### src/rtl/display_pkg.sv
// Shared types and glyph constants for the HEX display drivers.
// Glyphs are active-high with bit 0 = segment a through bit 6 = segment g.
package display_pkg;

  typedef enum logic [1:0] {
    IDLE  = 2'd0,
    SHIFT = 2'd1,
    LOAD  = 2'd2
  } state_t;

  localparam logic [6:0] SEG_0     = 7'h3F;
  localparam logic [6:0] SEG_1     = 7'h06;
  localparam logic [6:0] SEG_2     = 7'h5B;
  localparam logic [6:0] SEG_3     = 7'h4F;
  localparam logic [6:0] SEG_4     = 7'h66;
  localparam logic [6:0] SEG_5     = 7'h6D;
  localparam logic [6:0] SEG_6     = 7'h7D;
  localparam logic [6:0] SEG_7     = 7'h07;
  localparam logic [6:0] SEG_8     = 7'h7F;
  localparam logic [6:0] SEG_9     = 7'h6F;
  localparam logic [6:0] SEG_A     = 7'h77;
  localparam logic [6:0] SEG_B     = 7'h7C;
  localparam logic [6:0] SEG_C     = 7'h39;
  localparam logic [6:0] SEG_D     = 7'h5E;
  localparam logic [6:0] SEG_E     = 7'h79;
  localparam logic [6:0] SEG_F     = 7'h71;
  localparam logic [6:0] SEG_BLANK = 7'h00;

  // 10^n for elaboration-time range checks.
  function automatic logic [63:0] pow10(input int n);
    logic [63:0] p;
    p = 64'd1;
    for (int i = 0; i < n; i++) begin
      p = p * 64'd10;
    end
    return p;
  endfunction

endpackage

### src/rtl/seg7_decoder.sv
// Combinational 4-bit code to active-high seven-segment glyph (0-F).
module seg7_decoder
  import display_pkg::*;
(
  input  logic [3:0] code,
  output logic [6:0] seg
);

  // Glyph lookup for every hex code.
  always_comb begin
    case (code)
      4'h0:    seg = SEG_0;
      4'h1:    seg = SEG_1;
      4'h2:    seg = SEG_2;
      4'h3:    seg = SEG_3;
      4'h4:    seg = SEG_4;
      4'h5:    seg = SEG_5;
      4'h6:    seg = SEG_6;
      4'h7:    seg = SEG_7;
      4'h8:    seg = SEG_8;
      4'h9:    seg = SEG_9;
      4'hA:    seg = SEG_A;
      4'hB:    seg = SEG_B;
      4'hC:    seg = SEG_C;
      4'hD:    seg = SEG_D;
      4'hE:    seg = SEG_E;
      4'hF:    seg = SEG_F;
      default: seg = SEG_BLANK;
    endcase
  end

endmodule

### src/rtl/display_bin2bcd_seq.sv
// Multi-cycle double-dabble binary-to-BCD converter driving one seven-segment
// pattern per decimal digit, with leading-zero blanking and selectable polarity.
module display_bin2bcd_seq
  import display_pkg::*;
#(
  parameter int WIDTH         = 8,
  parameter int DIGITS        = 3,
  parameter int ACTIVE_LOW    = 1,
  parameter int BLANK_LEADING = 1
)(
  input  logic                  clk,
  input  logic                  rst_n,
  input  logic                  start,
  input  logic [WIDTH-1:0]      number,
  output logic                  busy,
  output logic                  done,
  output logic [4*DIGITS-1:0]   bcd,
  output logic [7*DIGITS-1:0]   hex
);

  localparam int         CW      = $clog2(WIDTH + 1);
  localparam int         BW      = 4 * DIGITS;
  localparam logic [6:0] POL     = (ACTIVE_LOW != 0) ? 7'h7F : 7'h00;
  localparam logic [6:0] SEG_OFF = SEG_BLANK ^ POL;

  if (WIDTH < 4 || WIDTH > 32) begin : g_bad_width
    $error("display_bin2bcd_seq: WIDTH must be within 4..32");
  end
  if (DIGITS < 1 || DIGITS > 19 ||
      pow10(DIGITS) <= ((64'd1 << WIDTH) - 64'd1)) begin : g_bad_digits
    $error("display_bin2bcd_seq: DIGITS too small for WIDTH");
  end

  state_t                    state_r;
  logic [WIDTH-1:0]          bin_r;
  logic [BW-1:0]             scratch_r;
  logic [CW-1:0]             cnt_r;
  logic [BW-1:0]             adj_s;
  logic [DIGITS-1:0][6:0]    glyph_s;
  logic [7*DIGITS-1:0]       hex_next_s;

  // Add-3 correction on every scratch digit that is 5 or more.
  always_comb begin
    adj_s = '0;
    for (int d = 0; d < DIGITS; d++) begin
      adj_s[4*d +: 4] = (scratch_r[4*d +: 4] >= 4'd5) ? scratch_r[4*d +: 4] + 4'd3
                                                       : scratch_r[4*d +: 4];
    end
  end

  for (genvar d = 0; d < DIGITS; d++) begin : g_dec
    seg7_decoder u_dec (
      .code (scratch_r[4*d +: 4]),
      .seg  (glyph_s[d])
    );
  end

  // Blank from the top down while digits stay zero; digit 0 always shows.
  always_comb begin
    logic upper_zero;
    upper_zero = (BLANK_LEADING != 0);
    hex_next_s = '0;
    for (int d = DIGITS - 1; d >= 0; d--) begin
      upper_zero = upper_zero && (scratch_r[4*d +: 4] == 4'd0) && (d != 0);
      hex_next_s[7*d +: 7] = (upper_zero ? SEG_BLANK : glyph_s[d]) ^ POL;
    end
  end

  // Conversion FSM with registered status and result outputs.
  always_ff @(posedge clk or negedge rst_n) begin
    if (!rst_n) begin
      state_r   <= IDLE;
      bin_r     <= '0;
      scratch_r <= '0;
      cnt_r     <= '0;
      busy      <= 1'b0;
      done      <= 1'b0;
      bcd       <= '0;
      hex       <= {DIGITS{SEG_OFF}};
    end else begin
      done <= 1'b0;
      case (state_r)
        IDLE: begin
          if (start) begin
            bin_r     <= number;
            scratch_r <= '0;
            cnt_r     <= '0;
            busy      <= 1'b1;
            state_r   <= SHIFT;
          end else begin
            busy <= 1'b0;
          end
        end
        SHIFT: begin
          scratch_r <= {adj_s[BW-2:0], bin_r[WIDTH-1]};
          bin_r     <= {bin_r[WIDTH-2:0], 1'b0};
          cnt_r     <= cnt_r + CW'(1);
          if (cnt_r == CW'(WIDTH - 1)) begin
            state_r <= LOAD;
          end else begin
            state_r <= SHIFT;
          end
        end
        LOAD: begin
          bcd     <= scratch_r;
          hex     <= hex_next_s;
          busy    <= 1'b0;
          done    <= 1'b1;
          state_r <= IDLE;
        end
        default: begin
          busy    <= 1'b0;
          state_r <= IDLE;
        end
      endcase
    end
  end

endmodule

### config.mk
export PLATFORM = asap7
export DESIGN_NAME = display_bin2bcd_seq
export DESIGN_NICKNAME = d
export VERILOG_FILES = /design/src/rtl/display_pkg.sv /design/src/rtl/seg7_decoder.sv /design/src/rtl/display_bin2bcd_seq.sv
export SDC_FILE = /design/constraint.sdc
export NUM_CORES = 1
export LEC_CHECK = 0
export BUFFER_PORTS_ARGS = -buffer_cell BUFx2_ASAP7_75t_R
export CORE_ASPECT_RATIO = 0.5
export CORE_MARGIN = 2
export CORE_UTILIZATION = 64
export CORNER = BC
export DETAILED_ROUTE_END_ITERATION = 16
export PLACE_DENSITY = 0.84
export SYNTH_ARGS = -nofsm -noshare
export SYNTH_HDL_FRONTEND = slang
export SYNTH_HIERARCHICAL = 1
export SYNTH_MINIMUM_KEEP_SIZE = 0
export SYNTH_SLANG_ARGS = --single-unit
### constraint.sdc
# times in ps, capacitances in fF
create_clock -name clk -period 320 [get_ports clk]
set_clock_uncertainty 10 [all_clocks]
set_input_delay 32 -clock clk [delete_from_list [all_inputs] [get_ports clk]]
set_output_delay 32 -clock clk [all_outputs]
set_load 1 [all_outputs]
; ---- Word-level counts from Yosys, hierarchy flattened
; Memories as Yosys holds them, arrays and structs flattened.
; Cells that the tools add are included.
; W data, S select, Z words.
[op_classes]
add_sub_neg = 4
magnitude_cmp = 3
eq_ne = 4
n_mux = 17
n_bitwise = 3
reduce_logical = 6
[ops]
columns = op, n
row1 = $pmux W12 S2, 1
row2 = $not A7 Y7, 3
row3 = $pmux W8 S2, 1
row4 = $mux W7, 2
row5 = $ge A4 B3 Y1 const B, 3
row6 = $mux W12, 1
row7 = $mux W4, 3
row8 = $add A4 B2 Y4 const B, 2
row9 = $logic_not A4 Y1, 2
row10 = $mux W8, 1
row11 = $pmux W4 S2, 1
row12 = $add A4 B1 Y4 const B, 1
row13 = $eq A4 B3 Y1 const B, 1
row14 = $mux W2, 2
row15 = $pmux W2 S2, 1
row16 = $add A3 B2 Y3 const B, 1
row17 = $mux W3, 1
row18 = $eq A2 B1 Y1 const B, 1
row19 = $eq A2 B2 Y1 const B, 1
row20 = $logic_not A2 Y1, 1
row21 = $mux W1, 2
row22 = $ne A2 B2 Y1 const B, 1
row23 = $pmux W1 S2, 1
row24 = $reduce_and A2 Y1, 1
row25 = other kinds (2), 2
[totals]
register_bits = 61
mem_bits_ro = 336
input_bits = 11
n_memories = 3
[mem_list]
columns = name, depth, width, read_ports, rd_ports_with_merged_regs, write_ports, line
row1 = (name not given), 16, 7, 1, 0, 0, seg7_decoder.sv:11  ; case (code)
row2 = (name not given), 16, 7, 1, 0, 0, seg7_decoder.sv:11
row3 = (name not given), 16, 7, 1, 0, 0, seg7_decoder.sv:11

; ---- Depth between registers and ports, before layout
; Gate-level depths: netlist (run 1).
[logic_depth]
depth_word = 4
mapped_depth = 8
mapped_depth_nobuf = 6

; ---- By module
; Netlist (run 1), hierarchy kept.
[by_module_without_submodules]
columns = module, n_inst, cells_per_inst, area_per_inst_um2
row1 = display_bin2bcd_seq, 1, 293, 43.201
row2 = seg7_decoder at g_dec[1].u_dec, 1, 36, 3.645
row3 = seg7_decoder at g_dec[2].u_dec, 1, 36, 3.630
row4 = seg7_decoder at g_dec[0].u_dec, 1, 34, 3.514

; ---- Least setup slack after synthesis (run 1)
; OpenSTA, ideal clock, no wires.
[synth_timing]
path_type = register to register
start = register scratch_r[7]
end = register hex[10]
setup_ps = 15.2
arrival_ps = 177.6
required_time_ps = 294.8
path_slack_ps = 117.2
path_stages_with_launch = 8
period_less_slack_ps = 202.8
cell_sequence = DFFASRHQNx1 -> INVx1 -> BUFx3 -> INVx2 -> OA211x2 -> OR3x2 -> AND3x1 -> AOI21x1
[synth_rtl]
columns = element, line
row1 = "start, declared", display_bin2bcd_seq.sv:36  ; logic [BW-1:0] scratch_r;
row2 = "start signal, assigned", display_bin2bcd_seq.sv:95  ; scratch_r <= {adj_s[BW-2:0], bin_r[WIDTH-1]};
row3 = "end signal, assigned", display_bin2bcd_seq.sv:79  ; hex <= {DIGITS{SEG_OFF}};
row4 = "end signal, assigned", display_bin2bcd_seq.sv:106  ; hex <= hex_next_s;
row5 = "end, declared", display_bin2bcd_seq.sv:18  ; output logic [7*DIGITS-1:0] hex

==> flow_metrics.env, run 1 <==
export IMPL_clock_tree_htree_level_count=3
export IMPL_timing_critical_path_slowest_stage_cell="DFFASRHQNx1"
export IMPL_worst_r2r_setup_slack_ps=70
export IMPL_ys_flop_type="DFFASRHQNx1"
export IMPL_fraction_of_the_cycle_the_final_worst_path_needs_pct=78.1
export IMPL_cts_hold_fix_buffers=1
export IMPL_async_reset_ff_share_pct=100
export IMPL_holdPathStages=4
export IMPL_timing_max_cap_violations=0
export IMPL_startpoint_type="flop"
export IMPL_synth_seq_cells=61
export IMPL_cell_by_cell_listing_of_the_critical_path="INVx1 > INVx1 > OR4x1 > OA211x2 > NAND2x1 > OA21x2"
export IMPL_routed_wirelength_um=989
export IMPL_avgSynthCellArea_um2=0.135
export IMPL_finalSetupViolCount=0
export IMPL_std_cell_rows=23
export IMPL_grt_first_pass_wirelength_um=1640
export IMPL_timing_hold_ws_ps=1.68
export IMPL_crit_path_frequent_cell="INVx1"
export IMPL_post_drt_wl_per_cell_um=1.82
export IMPL_grt_max_degree=49
export IMPL_synth_yosys_seq_area_share_pct=42.8
export IMPL_initial_utilization_pct=67.4
export IMPL_vias_per_cell=7.30
export IMPL_cp_startpoint="scratch_r[0]"
export IMPL_worst_r2r_path_depth=6
export IMPL_timing_worst_setup_path_type="reg -> reg"
export IMPL_slowest_delay_ps=60
export IMPL_status="finished, final reports clean"
export IMPL_post_layout_nets=503
export IMPL_cts_buffers=9
export IMPL_coreArea_um2=80.1
export IMPL_irDropWorstVdd_mv=11.2
export IMPL_number_of_global_route_vias_before_repair=3501
export IMPL_synth_lib_cells_used_distinct=35
export IMPL_post_cts_setup_buffers=0
export IMPL_min_from="number[1]"
export IMPL_firstDrtPassIters=4
export IMPL_slew_viol_final=0
export IMPL_worst_slew_pin_transition_ps=183
export IMPL_finalHoldViolations=0
export IMPL_synthMostInstantiatedCell="INVx1"
export IMPL_rsz0062_at_grt="false"
export IMPL_netlist_area_um2=54.0
export IMPL_totalPowerFinal_w=0.00181
export IMPL_syn_instance_count=399
export IMPL_place_congestion=0.560
export IMPL_post_synth_top_area_fraction_pct=42.8
export IMPL_leakage_nw=29.6
export IMPL_die_area_um2=178
export IMPL_synth_largest_area_cell="DFFASRHQNx1"
export IMPL_drc_errors=0
export IMPL_grt_ovfl_total=0
export IMPL_power_per_cell_area_nw_per_um2=29800
export IMPL_num_antenna_cells=0
export IMPL_growth_of_design_area_from_synthesis_to_finish_pct=12.2
export IMPL_totalNegativeSetupSlack_ps=0
export IMPL_clock_fmax_ghz=4.00
export IMPL_timing_critical_path_required_ps=342
export IMPL_antenna_left=0
export IMPL_top_area_cells_in_the_synthesized_netlist="DFFASRHQNx1 (43%), OR3x1 (6.0%), OA211x2 (5.6%), OA21x2 (5.3%), AOI21x1 (5.2%)"
export IMPL_worst_hold_path_type="in -> reg"
export IMPL_floorplan_die_height_um=10.5
export IMPL_io_buffers=45
export IMPL_worst_r2r_endpoint="hex[0]"
export IMPL_io_pin_count=46
export IMPL_worst_setup_path_end_kind="flop"
export IMPL_worstPathArrival_ps=272
export IMPL_num_vias=3964
export IMPL_ys_warnings_count=35
export IMPL_post_synth_most_frequent_cells="INVx1 (62), DFFASRHQNx1 (61), OR3x1 (37)"
export IMPL_layout_drive_gt1_share_pct=30.6
export IMPL_crit_fanout=14
export IMPL_timing_slew_headroom_pct=42.9
export IMPL_die_w_um=17.0
export IMPL_cts_resized=0
export IMPL_cts_sinks=61
export IMPL_worstSkewPairLatency_ps=46
export IMPL_starting_drc_count_in_detailed_routing=102
export IMPL_clk_path_buf_depth=2
export IMPL_detailed_placement_wirelength_estimate_um=714
export IMPL_cts_tree="done"
export IMPL_clock_tree_root_cell="BUFx4"
export IMPL_worstSetupEndpoint="hex[0]"
export IMPL_clk_pin_slew_ps=16
export IMPL_start_of_the_worst_register_to_register_path="scratch_r[0]"
export IMPL_min_period_ps=250
export IMPL_globalRouteTotalUtil_pct=6.94
## how the worst min path moves through the flow
stage | endpoint | slack (ps)
floorplan | hex[0] | -4
global placement | bin_r[4] | 28
detailed placement | bin_r[4] | 29
CTS | bin_r[6] | 1
global route | bin_r[3] | 0.04
finish | bin_r[1] | 2
## layer usage
layer	up-vias	share of wire, %	wire [µm]	global-route usage (%)
M4	36	11	113	2.61
M2	2162	37	362	15.9
M3	275	50	493	13.8
M1	1491	-	-	-
M5	0	1.9	19	1.46
M6	0	0	0	0
M7	-	0	0	0
## state kept, by name, indices dropped and copies added (netlist names)
name       count
bcd           12
bin_r          8
hex           21
done           1
cnt_r          4
state_r        2
scratch_r     12
busy           1
## layout make-up
type / instances / area, µm²
fillers: 424 / 19.6
well taps: 46 / 1.34
tie cells: 61 / 2.67
repair buffers: 49 / 3.62
flip-flops and latches: 61 / 23.1
clock buffers: 15 / 2.10
inverters: 75 / 3.63
clock inverters: 1 / 0.0729
multi-input cells: 235 / 24.0
## cell usage in the layout (no fill, tap or decap), types with 3 or more instances in the layout
master       count
OR3x2            3
AO32x1           7
INVx3            5
DFFASRHQNx1     61
OA21x2          28
OA211x2         26
AOI21x1         24
AO221x1          3
TIEHIx1         61
BUFx2           47
INVx2            6
MAJx2            3
OR4x1           16
OR3x1           37
NOR2x1           3
AND3x1          22
XOR2x2           3
INVx1           62
AND2x2           5
BUFx12           4
NAND2x1         20
BUFx3            3
AND4x1           4
BUFx4            9
OAI21x1          4
AO21x1          18
## report_power, final
group / switching, W / internal, W / leakage, nW
clock network: 0.000104 / 0.000170 / 1.84
registers: 0.000111 / 0.000473 / 6.88
logic: 0.000472 / 0.000476 / 20.9
## per-stage QoR
stage | area, µm² | cells | utilization [%] | setup slack (ps)
floorplan | 56.6 | 459 | - | 117
global placement | 58.3 | 526 | 72.8 | 83.9
detailed placement | 58.3 | 526 | 72.8 | 77.6
CTS | 60.6 | 543 | 75.6 | 74.2
global route | 60.6 | 543 | 75.6 | 64.4
finish | 60.6 | 543 | 75.6 | 70.1
## critical path: cells and delay by family (launching register included)
| family | cells | cell delay [ps] |
|---|---|---|
| flops | 1 | 60 |
| buf+inv | 2 | 77 |
| simple gates | 2 | 40 |
| compound gates | 2 | 46 |
## cell families (layout without fill, tap and decap cells)
kind of cell | count (synthesis) | count (layout) | share of synthesized area (%)
compound gates | 114 | 114 | 23.3
xor+xnor | 5 | 5 | 1.49
fa+ha+maj | 3 | 3 | 0.729
buf+inv | 102 | 140 | 12.6
flops | 61 | 61 | 42.8
other cells | 1 | 61 | 0.0810
simple gates | 113 | 113 | 19.0
No activity file was read; power rests on OpenSTA's default activity.
==> run 2: changes to the inputs <==
--- a/config.mk
+++ b/config.mk
@@ -8,10 +8,10 @@
 export BUFFER_PORTS_ARGS = -buffer_cell BUFx2_ASAP7_75t_R
 export CORE_ASPECT_RATIO = 0.5
 export CORE_MARGIN = 2
-export CORE_UTILIZATION = 64
+export CORE_UTILIZATION = 54
 export CORNER = BC
 export DETAILED_ROUTE_END_ITERATION = 16
-export PLACE_DENSITY = 0.84
+export PLACE_DENSITY = 0.76
 export SYNTH_ARGS = -nofsm -noshare
 export SYNTH_HDL_FRONTEND = slang
 export SYNTH_HIERARCHICAL = 1
==> constraint.sdc (replaced) <==
# times in ps, capacitances in fF
create_clock -name clk -period 225 [get_ports clk]
set_clock_uncertainty 10 [all_clocks]
set_input_delay 22.5 -clock clk [delete_from_list [all_inputs] [get_ports clk]]
set_output_delay 22.5 -clock clk [all_outputs]
set_load 1 [all_outputs]
==> run 2 against run 1 <==
Compared with the run above: fmax up 23%; total power is 45% higher; critical endpoint is now hex[10]; global-route usage shrank 0.57 points; die area grew 13%; critical path type unchanged.
==> flow_metrics.env, run 2 (synthesis results as in run 1) <==
export IMPL_clock_fmax_ghz=4.92
export IMPL_std_cell_rows=25
export IMPL_place_congestion=0.553
export IMPL_worstPathArrival_ps=225
export IMPL_num_antenna_cells=0
export IMPL_timing_worst_setup_path_type="reg -> reg"
export IMPL_slew_viol_final=0
export IMPL_status="finished, final reports clean"
export IMPL_detailed_placement_wirelength_estimate_um=744
export IMPL_crit_fanout=11
export IMPL_io_pin_count=46
export IMPL_globalRouteTotalUtil_pct=6.37
export IMPL_post_layout_nets=537
export IMPL_rsz0062_at_grt="false"
export IMPL_cts_buffers=9
export IMPL_initial_utilization_pct=57.0
export IMPL_final_common_cell="INVx1"
export IMPL_power_internal_w=0.00162
export IMPL_clock_tree_root_cell="BUFx4"
export IMPL_die_w_um=18.1
export IMPL_layout_drive_gt1_share_pct=35.0
export IMPL_layout_top_registers="hex x21, bcd x12, scratch_r x12"
export IMPL_io_buffers=45
export IMPL_finalSetupViolCount=0
export IMPL_clk_path_buf_depth=2
export IMPL_fraction_of_the_cycle_the_final_worst_path_needs_pct=90.2
export IMPL_cts_sinks=61
export IMPL_number_of_global_route_vias_before_repair=3389
export IMPL_worst_slew_pin_transition_ps=128
export IMPL_num_vias=3990
export IMPL_timing_critical_path_required_ps=247
export IMPL_grt_max_degree=42
export IMPL_largest_reg_flops=21
export IMPL_grt_ovfl_total=0
export IMPL_min_period_ps=203
export IMPL_floorplan_die_height_um=11.1
export IMPL_firstDrtPassIters=4
export IMPL_timing_slew_headroom_pct=60.1
export IMPL_leakage_nw=32.0
export IMPL_worstSkewPairLatency_ps=46
export IMPL_grt_first_pass_wirelength_um=1690
export IMPL_share_comb_of_total_power_pct=56.1
export IMPL_totalNegativeSetupSlack_ps=0
export IMPL_clk_pin_slew_ps=16
export IMPL_switching_share_pct=38.1
export IMPL_vias_per_cell=6.87
export IMPL_placed_cells_incl_taps=553
export IMPL_power_frac_seq_pct=30.4
export IMPL_growth_of_design_area_from_synthesis_to_finish_pct=17.3
export IMPL_m4WireLength_um=117
export IMPL_routed_wirelength_um=1040
export IMPL_wire_length_on_m2_um=440
export IMPL_irDropWorstVdd_mv=8.56
export IMPL_post_drt_wl_per_cell_um=1.78
export IMPL_top_register="hex"
export IMPL_drc_errors=0
export IMPL_starting_drc_count_in_detailed_routing=157
export IMPL_net_switching_power_w=0.000995
export IMPL_worst_setup_path_end_kind="flop"
export IMPL_routed_wl_m3_um=464
export IMPL_final_cell_count_no_fill=581
export IMPL_clkPwrFrac_pct=13.5
export IMPL_startpoint_type="flop"
export IMPL_worst_hold_path_type="in -> async"
export IMPL_power_per_cell_area_nw_per_um2=41300
export IMPL_coreArea_um2=94.8
export IMPL_antenna_left=0
export IMPL_most_common_layout_cells="INVx1 (62), DFFASRHQNx1 (61), TIEHIx1 (61)"
export IMPL_cts_tree="done"
export IMPL_finalHoldViolations=0
export IMPL_clock_tree_htree_level_count=3
export IMPL_timing_max_cap_violations=0
export IMPL_die_area_um2=201
==> run 2: worst paths after layout <==
path,slack (ps),to,startpoint,cells past startpoint
worst max-delay path,22,hex[10],scratch_r[5],6
worst min-delay path,0.3,scratch_r[11],rst_n,2
max in group asynchronous,135,scratch_r[6],rst_n,3
min in group clk,4,bin_r[3],number[3],5
worst min register to register,29,bin_r[3],bin_r[3],1
worst max register to register,22,hex[10],scratch_r[5],6
==> run 2: layout make-up <==
cell class              instances  area (µm²)
clock buffers                  14        1.81
inverters                      75        3.63
fillers                       532        31.4
tie cells                      61        2.67
well taps                      50        1.46
clock inverters                 2       0.146
repair buffers                 83        6.49
multi-input cells             235        24.0
flip-flops and latches         61        23.1
==> run 2: routing by layer <==
layer | vias to the layer above | GRT usage (%) | part of all wire [%]
M1 | 1559 | - | -
M2 | 2164 | 16.6 | 42
M3 | 237 | 11.0 | 45
M4 | 30 | 2.62 | 11
M5 | 0 | 1.02 | 1.4
M6 | 0 | 0 | 0
M7 | - | 0 | 0
==> run 2: what timing repair did <==
item,CTS,global route
setup buffers,0,0
gates resized for setup,0,0
hold buffers,12,0
hold endpoints to repair,17,0
==> run 2: per-stage QoR <==
stage	util (%)	cell area [µm²]	hold slack, ps	setup WS [ps]	power [W]
6_report	66.8	63.4	0.256	22.0	0.00262
5_1_grt	66.8	63.4	1.23	15.8	0.00272
4_1_cts	66.8	63.4	1.48	24.1	0.00263
3_5_place_dp	63.9	60.5	28.9	27.3	0.00227
3_3_place_gp	63.9	60.5	28.3	28.7	0.00225
2_1_floorplan	-	56.6	-13.3	22.2	0.00202
==> run 2: critical path: stages, from the launching register on <==
cell and delay [ps]:
DFFASRHQNx1 44, INVx1 31, INVx2 22, OA211x2 34, OR3x2 24, AND3x1 13, AOI21x1 9
==> run 2: power by group through the flow <==
stage | Combinational [W] | Sequential, W | Clock (W)
floorplan | 0.00121 | 0.000810 | 0
global placement | 0.00145 | 0.000802 | 0
detailed placement | 0.00146 | 0.000807 | 0
CTS | 0.00147 | 0.000797 | 0.000359
global route | 0.00154 | 0.000807 | 0.000376
finish | 0.00147 | 0.000795 | 0.000354
==> run 3: changes to the inputs <==
--- a/config.mk
+++ b/config.mk
@@ -5,6 +5,7 @@
 export SDC_FILE = /design/constraint.sdc
 export NUM_CORES = 1
 export LEC_CHECK = 0
+export ABC_AREA = 1
 export BUFFER_PORTS_ARGS = -buffer_cell BUFx2_ASAP7_75t_R
 export CORE_ASPECT_RATIO = 0.5
 export CORE_MARGIN = 2
==> run 3 against run 2 <==
Compared with the run above: final area up 7.0%; fmax grew 1.3%; cell count is 6.2% higher; non-clock buffer count increased by 8; critical path depth increased by 1; critical endpoint is now hex[15]; highest routed layer unchanged.
==> flow_metrics.env, run 3 <==
export IMPL_starting_drc_count_in_detailed_routing=133
export IMPL_worst_slew_pin_transition_ps=94.5
export IMPL_growth_of_design_area_from_synthesis_to_finish_pct=15.5
export IMPL_worstSetupEndpoint="hex[15]"
export IMPL_totalPowerFinal_w=0.00302
export IMPL_vias_per_cell=6.50
export IMPL_antenna_left=0
export IMPL_syn_instance_count=431
export IMPL_post_synth_most_frequent_cells="DFFASRHQNx1 (61), INVx1 (54), AOI21x1 (38)"
export IMPL_post_drt_wl_per_cell_um=1.68
export IMPL_final_cell_count_no_fill=617
export IMPL_clk_path_buf_depth=2
export IMPL_top_register="hex"
export IMPL_min_period_ps=201
export IMPL_clock_tree_root_cell="BUFx4"
export IMPL_power_per_cell_area_nw_per_um2=44600
export IMPL_routed_wirelength_um=1040
export IMPL_initial_utilization_pct=57.1
export IMPL_fraction_of_the_cycle_the_final_worst_path_needs_pct=89.1
export IMPL_start_of_the_worst_register_to_register_path="scratch_r[9]"
export IMPL_top_area_cells_in_the_synthesized_netlist="DFFASRHQNx1 (39%), AOI21x1 (7.6%), OAI21x1 (6.8%), NAND2x1 (5.4%), AO21x1 (5.2%)"
export IMPL_layout_top_registers="hex x21, bcd x12, scratch_r x12"
export IMPL_io_pin_count=46
export IMPL_cts_sinks=61
export IMPL_worstPathArrival_ps=224
export IMPL_synth_seq_cells=61
export IMPL_cts_tree="done"
export IMPL_startpoint_type="flop"
export IMPL_post_synth_top_area_fraction_pct=39.4
export IMPL_placed_cells_incl_taps=581
export IMPL_timing_critical_path_slowest_stage_cell="DFFASRHQNx1"
export IMPL_largest_reg_flops=21
export IMPL_post_cts_setup_buffers=0
export IMPL_synth_yosys_seq_area_share_pct=39.4
export IMPL_ys_flop_type="DFFASRHQNx1"
export IMPL_globalRouteTotalUtil_pct=6.29
export IMPL_layout_drive_gt1_share_pct=29.6
export IMPL_timing_hold_ws_ps=2.17
export IMPL_finalHoldViolations=0
export IMPL_firstDrtPassIters=3
export IMPL_floorplan_die_height_um=11.4
export IMPL_worstSkewPairLatency_ps=46
export IMPL_timing_worst_setup_path_type="reg -> reg"
export IMPL_timing_critical_path_required_ps=248
export IMPL_die_w_um=18.7
export IMPL_cts_resized=0
export IMPL_final_common_cell="BUFx2"
export IMPL_timing_max_cap_violations=0
export IMPL_most_common_layout_cells="BUFx2 (66), DFFASRHQNx1 (61), TIEHIx1 (61)"
export IMPL_finalSetupViolCount=0
export IMPL_num_antenna_cells=0
export IMPL_slew_viol_final=0
export IMPL_grt_ovfl_total=0
export IMPL_status="finished, final reports clean"
export IMPL_grt_first_pass_wirelength_um=1730
export IMPL_drc_errors=0
export IMPL_async_reset_ff_share_pct=100
export IMPL_clk_pin_slew_ps=16
export IMPL_cts_buffers=9
export IMPL_cp_startpoint="scratch_r[9]"
export IMPL_grt_max_degree=24
export IMPL_avgSynthCellArea_um2=0.136
export IMPL_coreArea_um2=103
export IMPL_clock_fmax_ghz=4.99
export IMPL_worst_r2r_path_depth=7
export IMPL_die_area_um2=213
export IMPL_worst_r2r_setup_slack_ps=24
export IMPL_synth_largest_area_cell="DFFASRHQNx1"
export IMPL_num_vias=4013
export IMPL_synth_lib_cells_used_distinct=36
export IMPL_netlist_area_um2=58.7
export IMPL_number_of_global_route_vias_before_repair=3569
export IMPL_clock_tree_htree_level_count=3
export IMPL_place_congestion=0.545
export IMPL_worst_r2r_endpoint="hex[15]"
export IMPL_cell_by_cell_listing_of_the_critical_path="INVx1 > INVx3 > OA21x2 > NAND2x1 > NAND2x2 > AND3x1 > AOI22x1"
export IMPL_leakage_nw=32.9
export IMPL_crit_fanout=10
export IMPL_std_cell_rows=26
export IMPL_worst_setup_path_end_kind="flop"
export IMPL_totalNegativeSetupSlack_ps=0
export IMPL_ys_warnings_count=35
export IMPL_timing_slew_headroom_pct=70.5
export IMPL_cts_hold_fix_buffers=21
export IMPL_slowest_delay_ps=50
export IMPL_worst_hold_path_type="in -> reg"
export IMPL_rsz0062_at_grt="false"
export IMPL_io_buffers=45
export IMPL_post_layout_nets=572
export IMPL_detailed_placement_wirelength_estimate_um=785
export IMPL_irDropWorstVdd_mv=11.5
export IMPL_synthMostInstantiatedCell="DFFASRHQNx1"
## run 3: cell types whose count changed in the layout (fill, tap and decap cells not counted), sizes merged, moves of 12 or more
cell,change
NOR2,+32
OA21,-16
OR3,-40
AND2,+12
NAND2,+21
AO21,+18
OA211,-25
OR4,-15
OAI21,+30
AOI21,+14
## run 3: layer usage
metal	vias up	track usage (%)	wire length (µm)
M1	1574	-	-
M4	38	2.43	102
M3	185	11.5	466
M2	2216	15.1	440
M7	-	0	0
M6	0	0	0
M5	0	1.64	29
## run 3: how the worst min path moves through the flow
stage                     to  startpoint  slack, ps  depth (start not counted)
CTS                 bin_r[7]   number[7]          1                          5
global route        bin_r[7]   number[7]        0.6                          5
finish              bin_r[7]   number[7]          2                          5
global placement    bin_r[3]       rst_n         21                          1
detailed placement  bin_r[3]       rst_n         21                          1
floorplan             hex[0]       rst_n        -13                          0
## run 3: per-stage QoR
stage / instance area, µm² / worst slack (ps) / utilization [%]
after floorplan: 61.3 / 40.1 / -
after CTS: 67.8 / 24.9 / 66.0
after global placement: 64.3 / 29.6 / 62.6
final: 67.8 / 24.5 / 66.0
after global routing: 67.8 / 17.4 / 66.0
after detailed placement: 64.3 / 26.4 / 62.6
## run 3: area by class of cell
cell class | instances | area, µm²
clock buffers | 13 | 1.74
fillers | 592 | 35.0
repair buffers | 91 | 7.23
flip-flops and latches | 61 | 23.1
inverters | 69 | 3.41
well taps | 52 | 1.52
clock inverters | 2 | 0.160
multi-input cells | 268 | 27.9
tie cells | 61 | 2.67
## run 3: cells by family after synthesis
kind of cell | count (synthesis) | share of synthesized area (%)
xor gates and xnor gates | 7 | 1.99
buffers and inverters | 101 | 12.9
adders and majority gates | 1 | 0.224
DFF | 61 | 39.4
other | 1 | 0.0746
AOI/OAI and AO/OA | 138 | 26.1
and+or+nand+nor | 122 | 19.2
## run 3: critical path: cells and delay by family, from the launching register on
kind	cells	cell delay, ps
compound gates	2	31
flops	1	50
buf+inv	2	63
simple gates	3	31
## run 3: power breakdown
group	internal, W	total, W	switching (W)
combinational	0.000796	0.00191	0.00111
sequential	0.000644	0.000766	0.000122
clock	0.000199	0.000348	0.000149
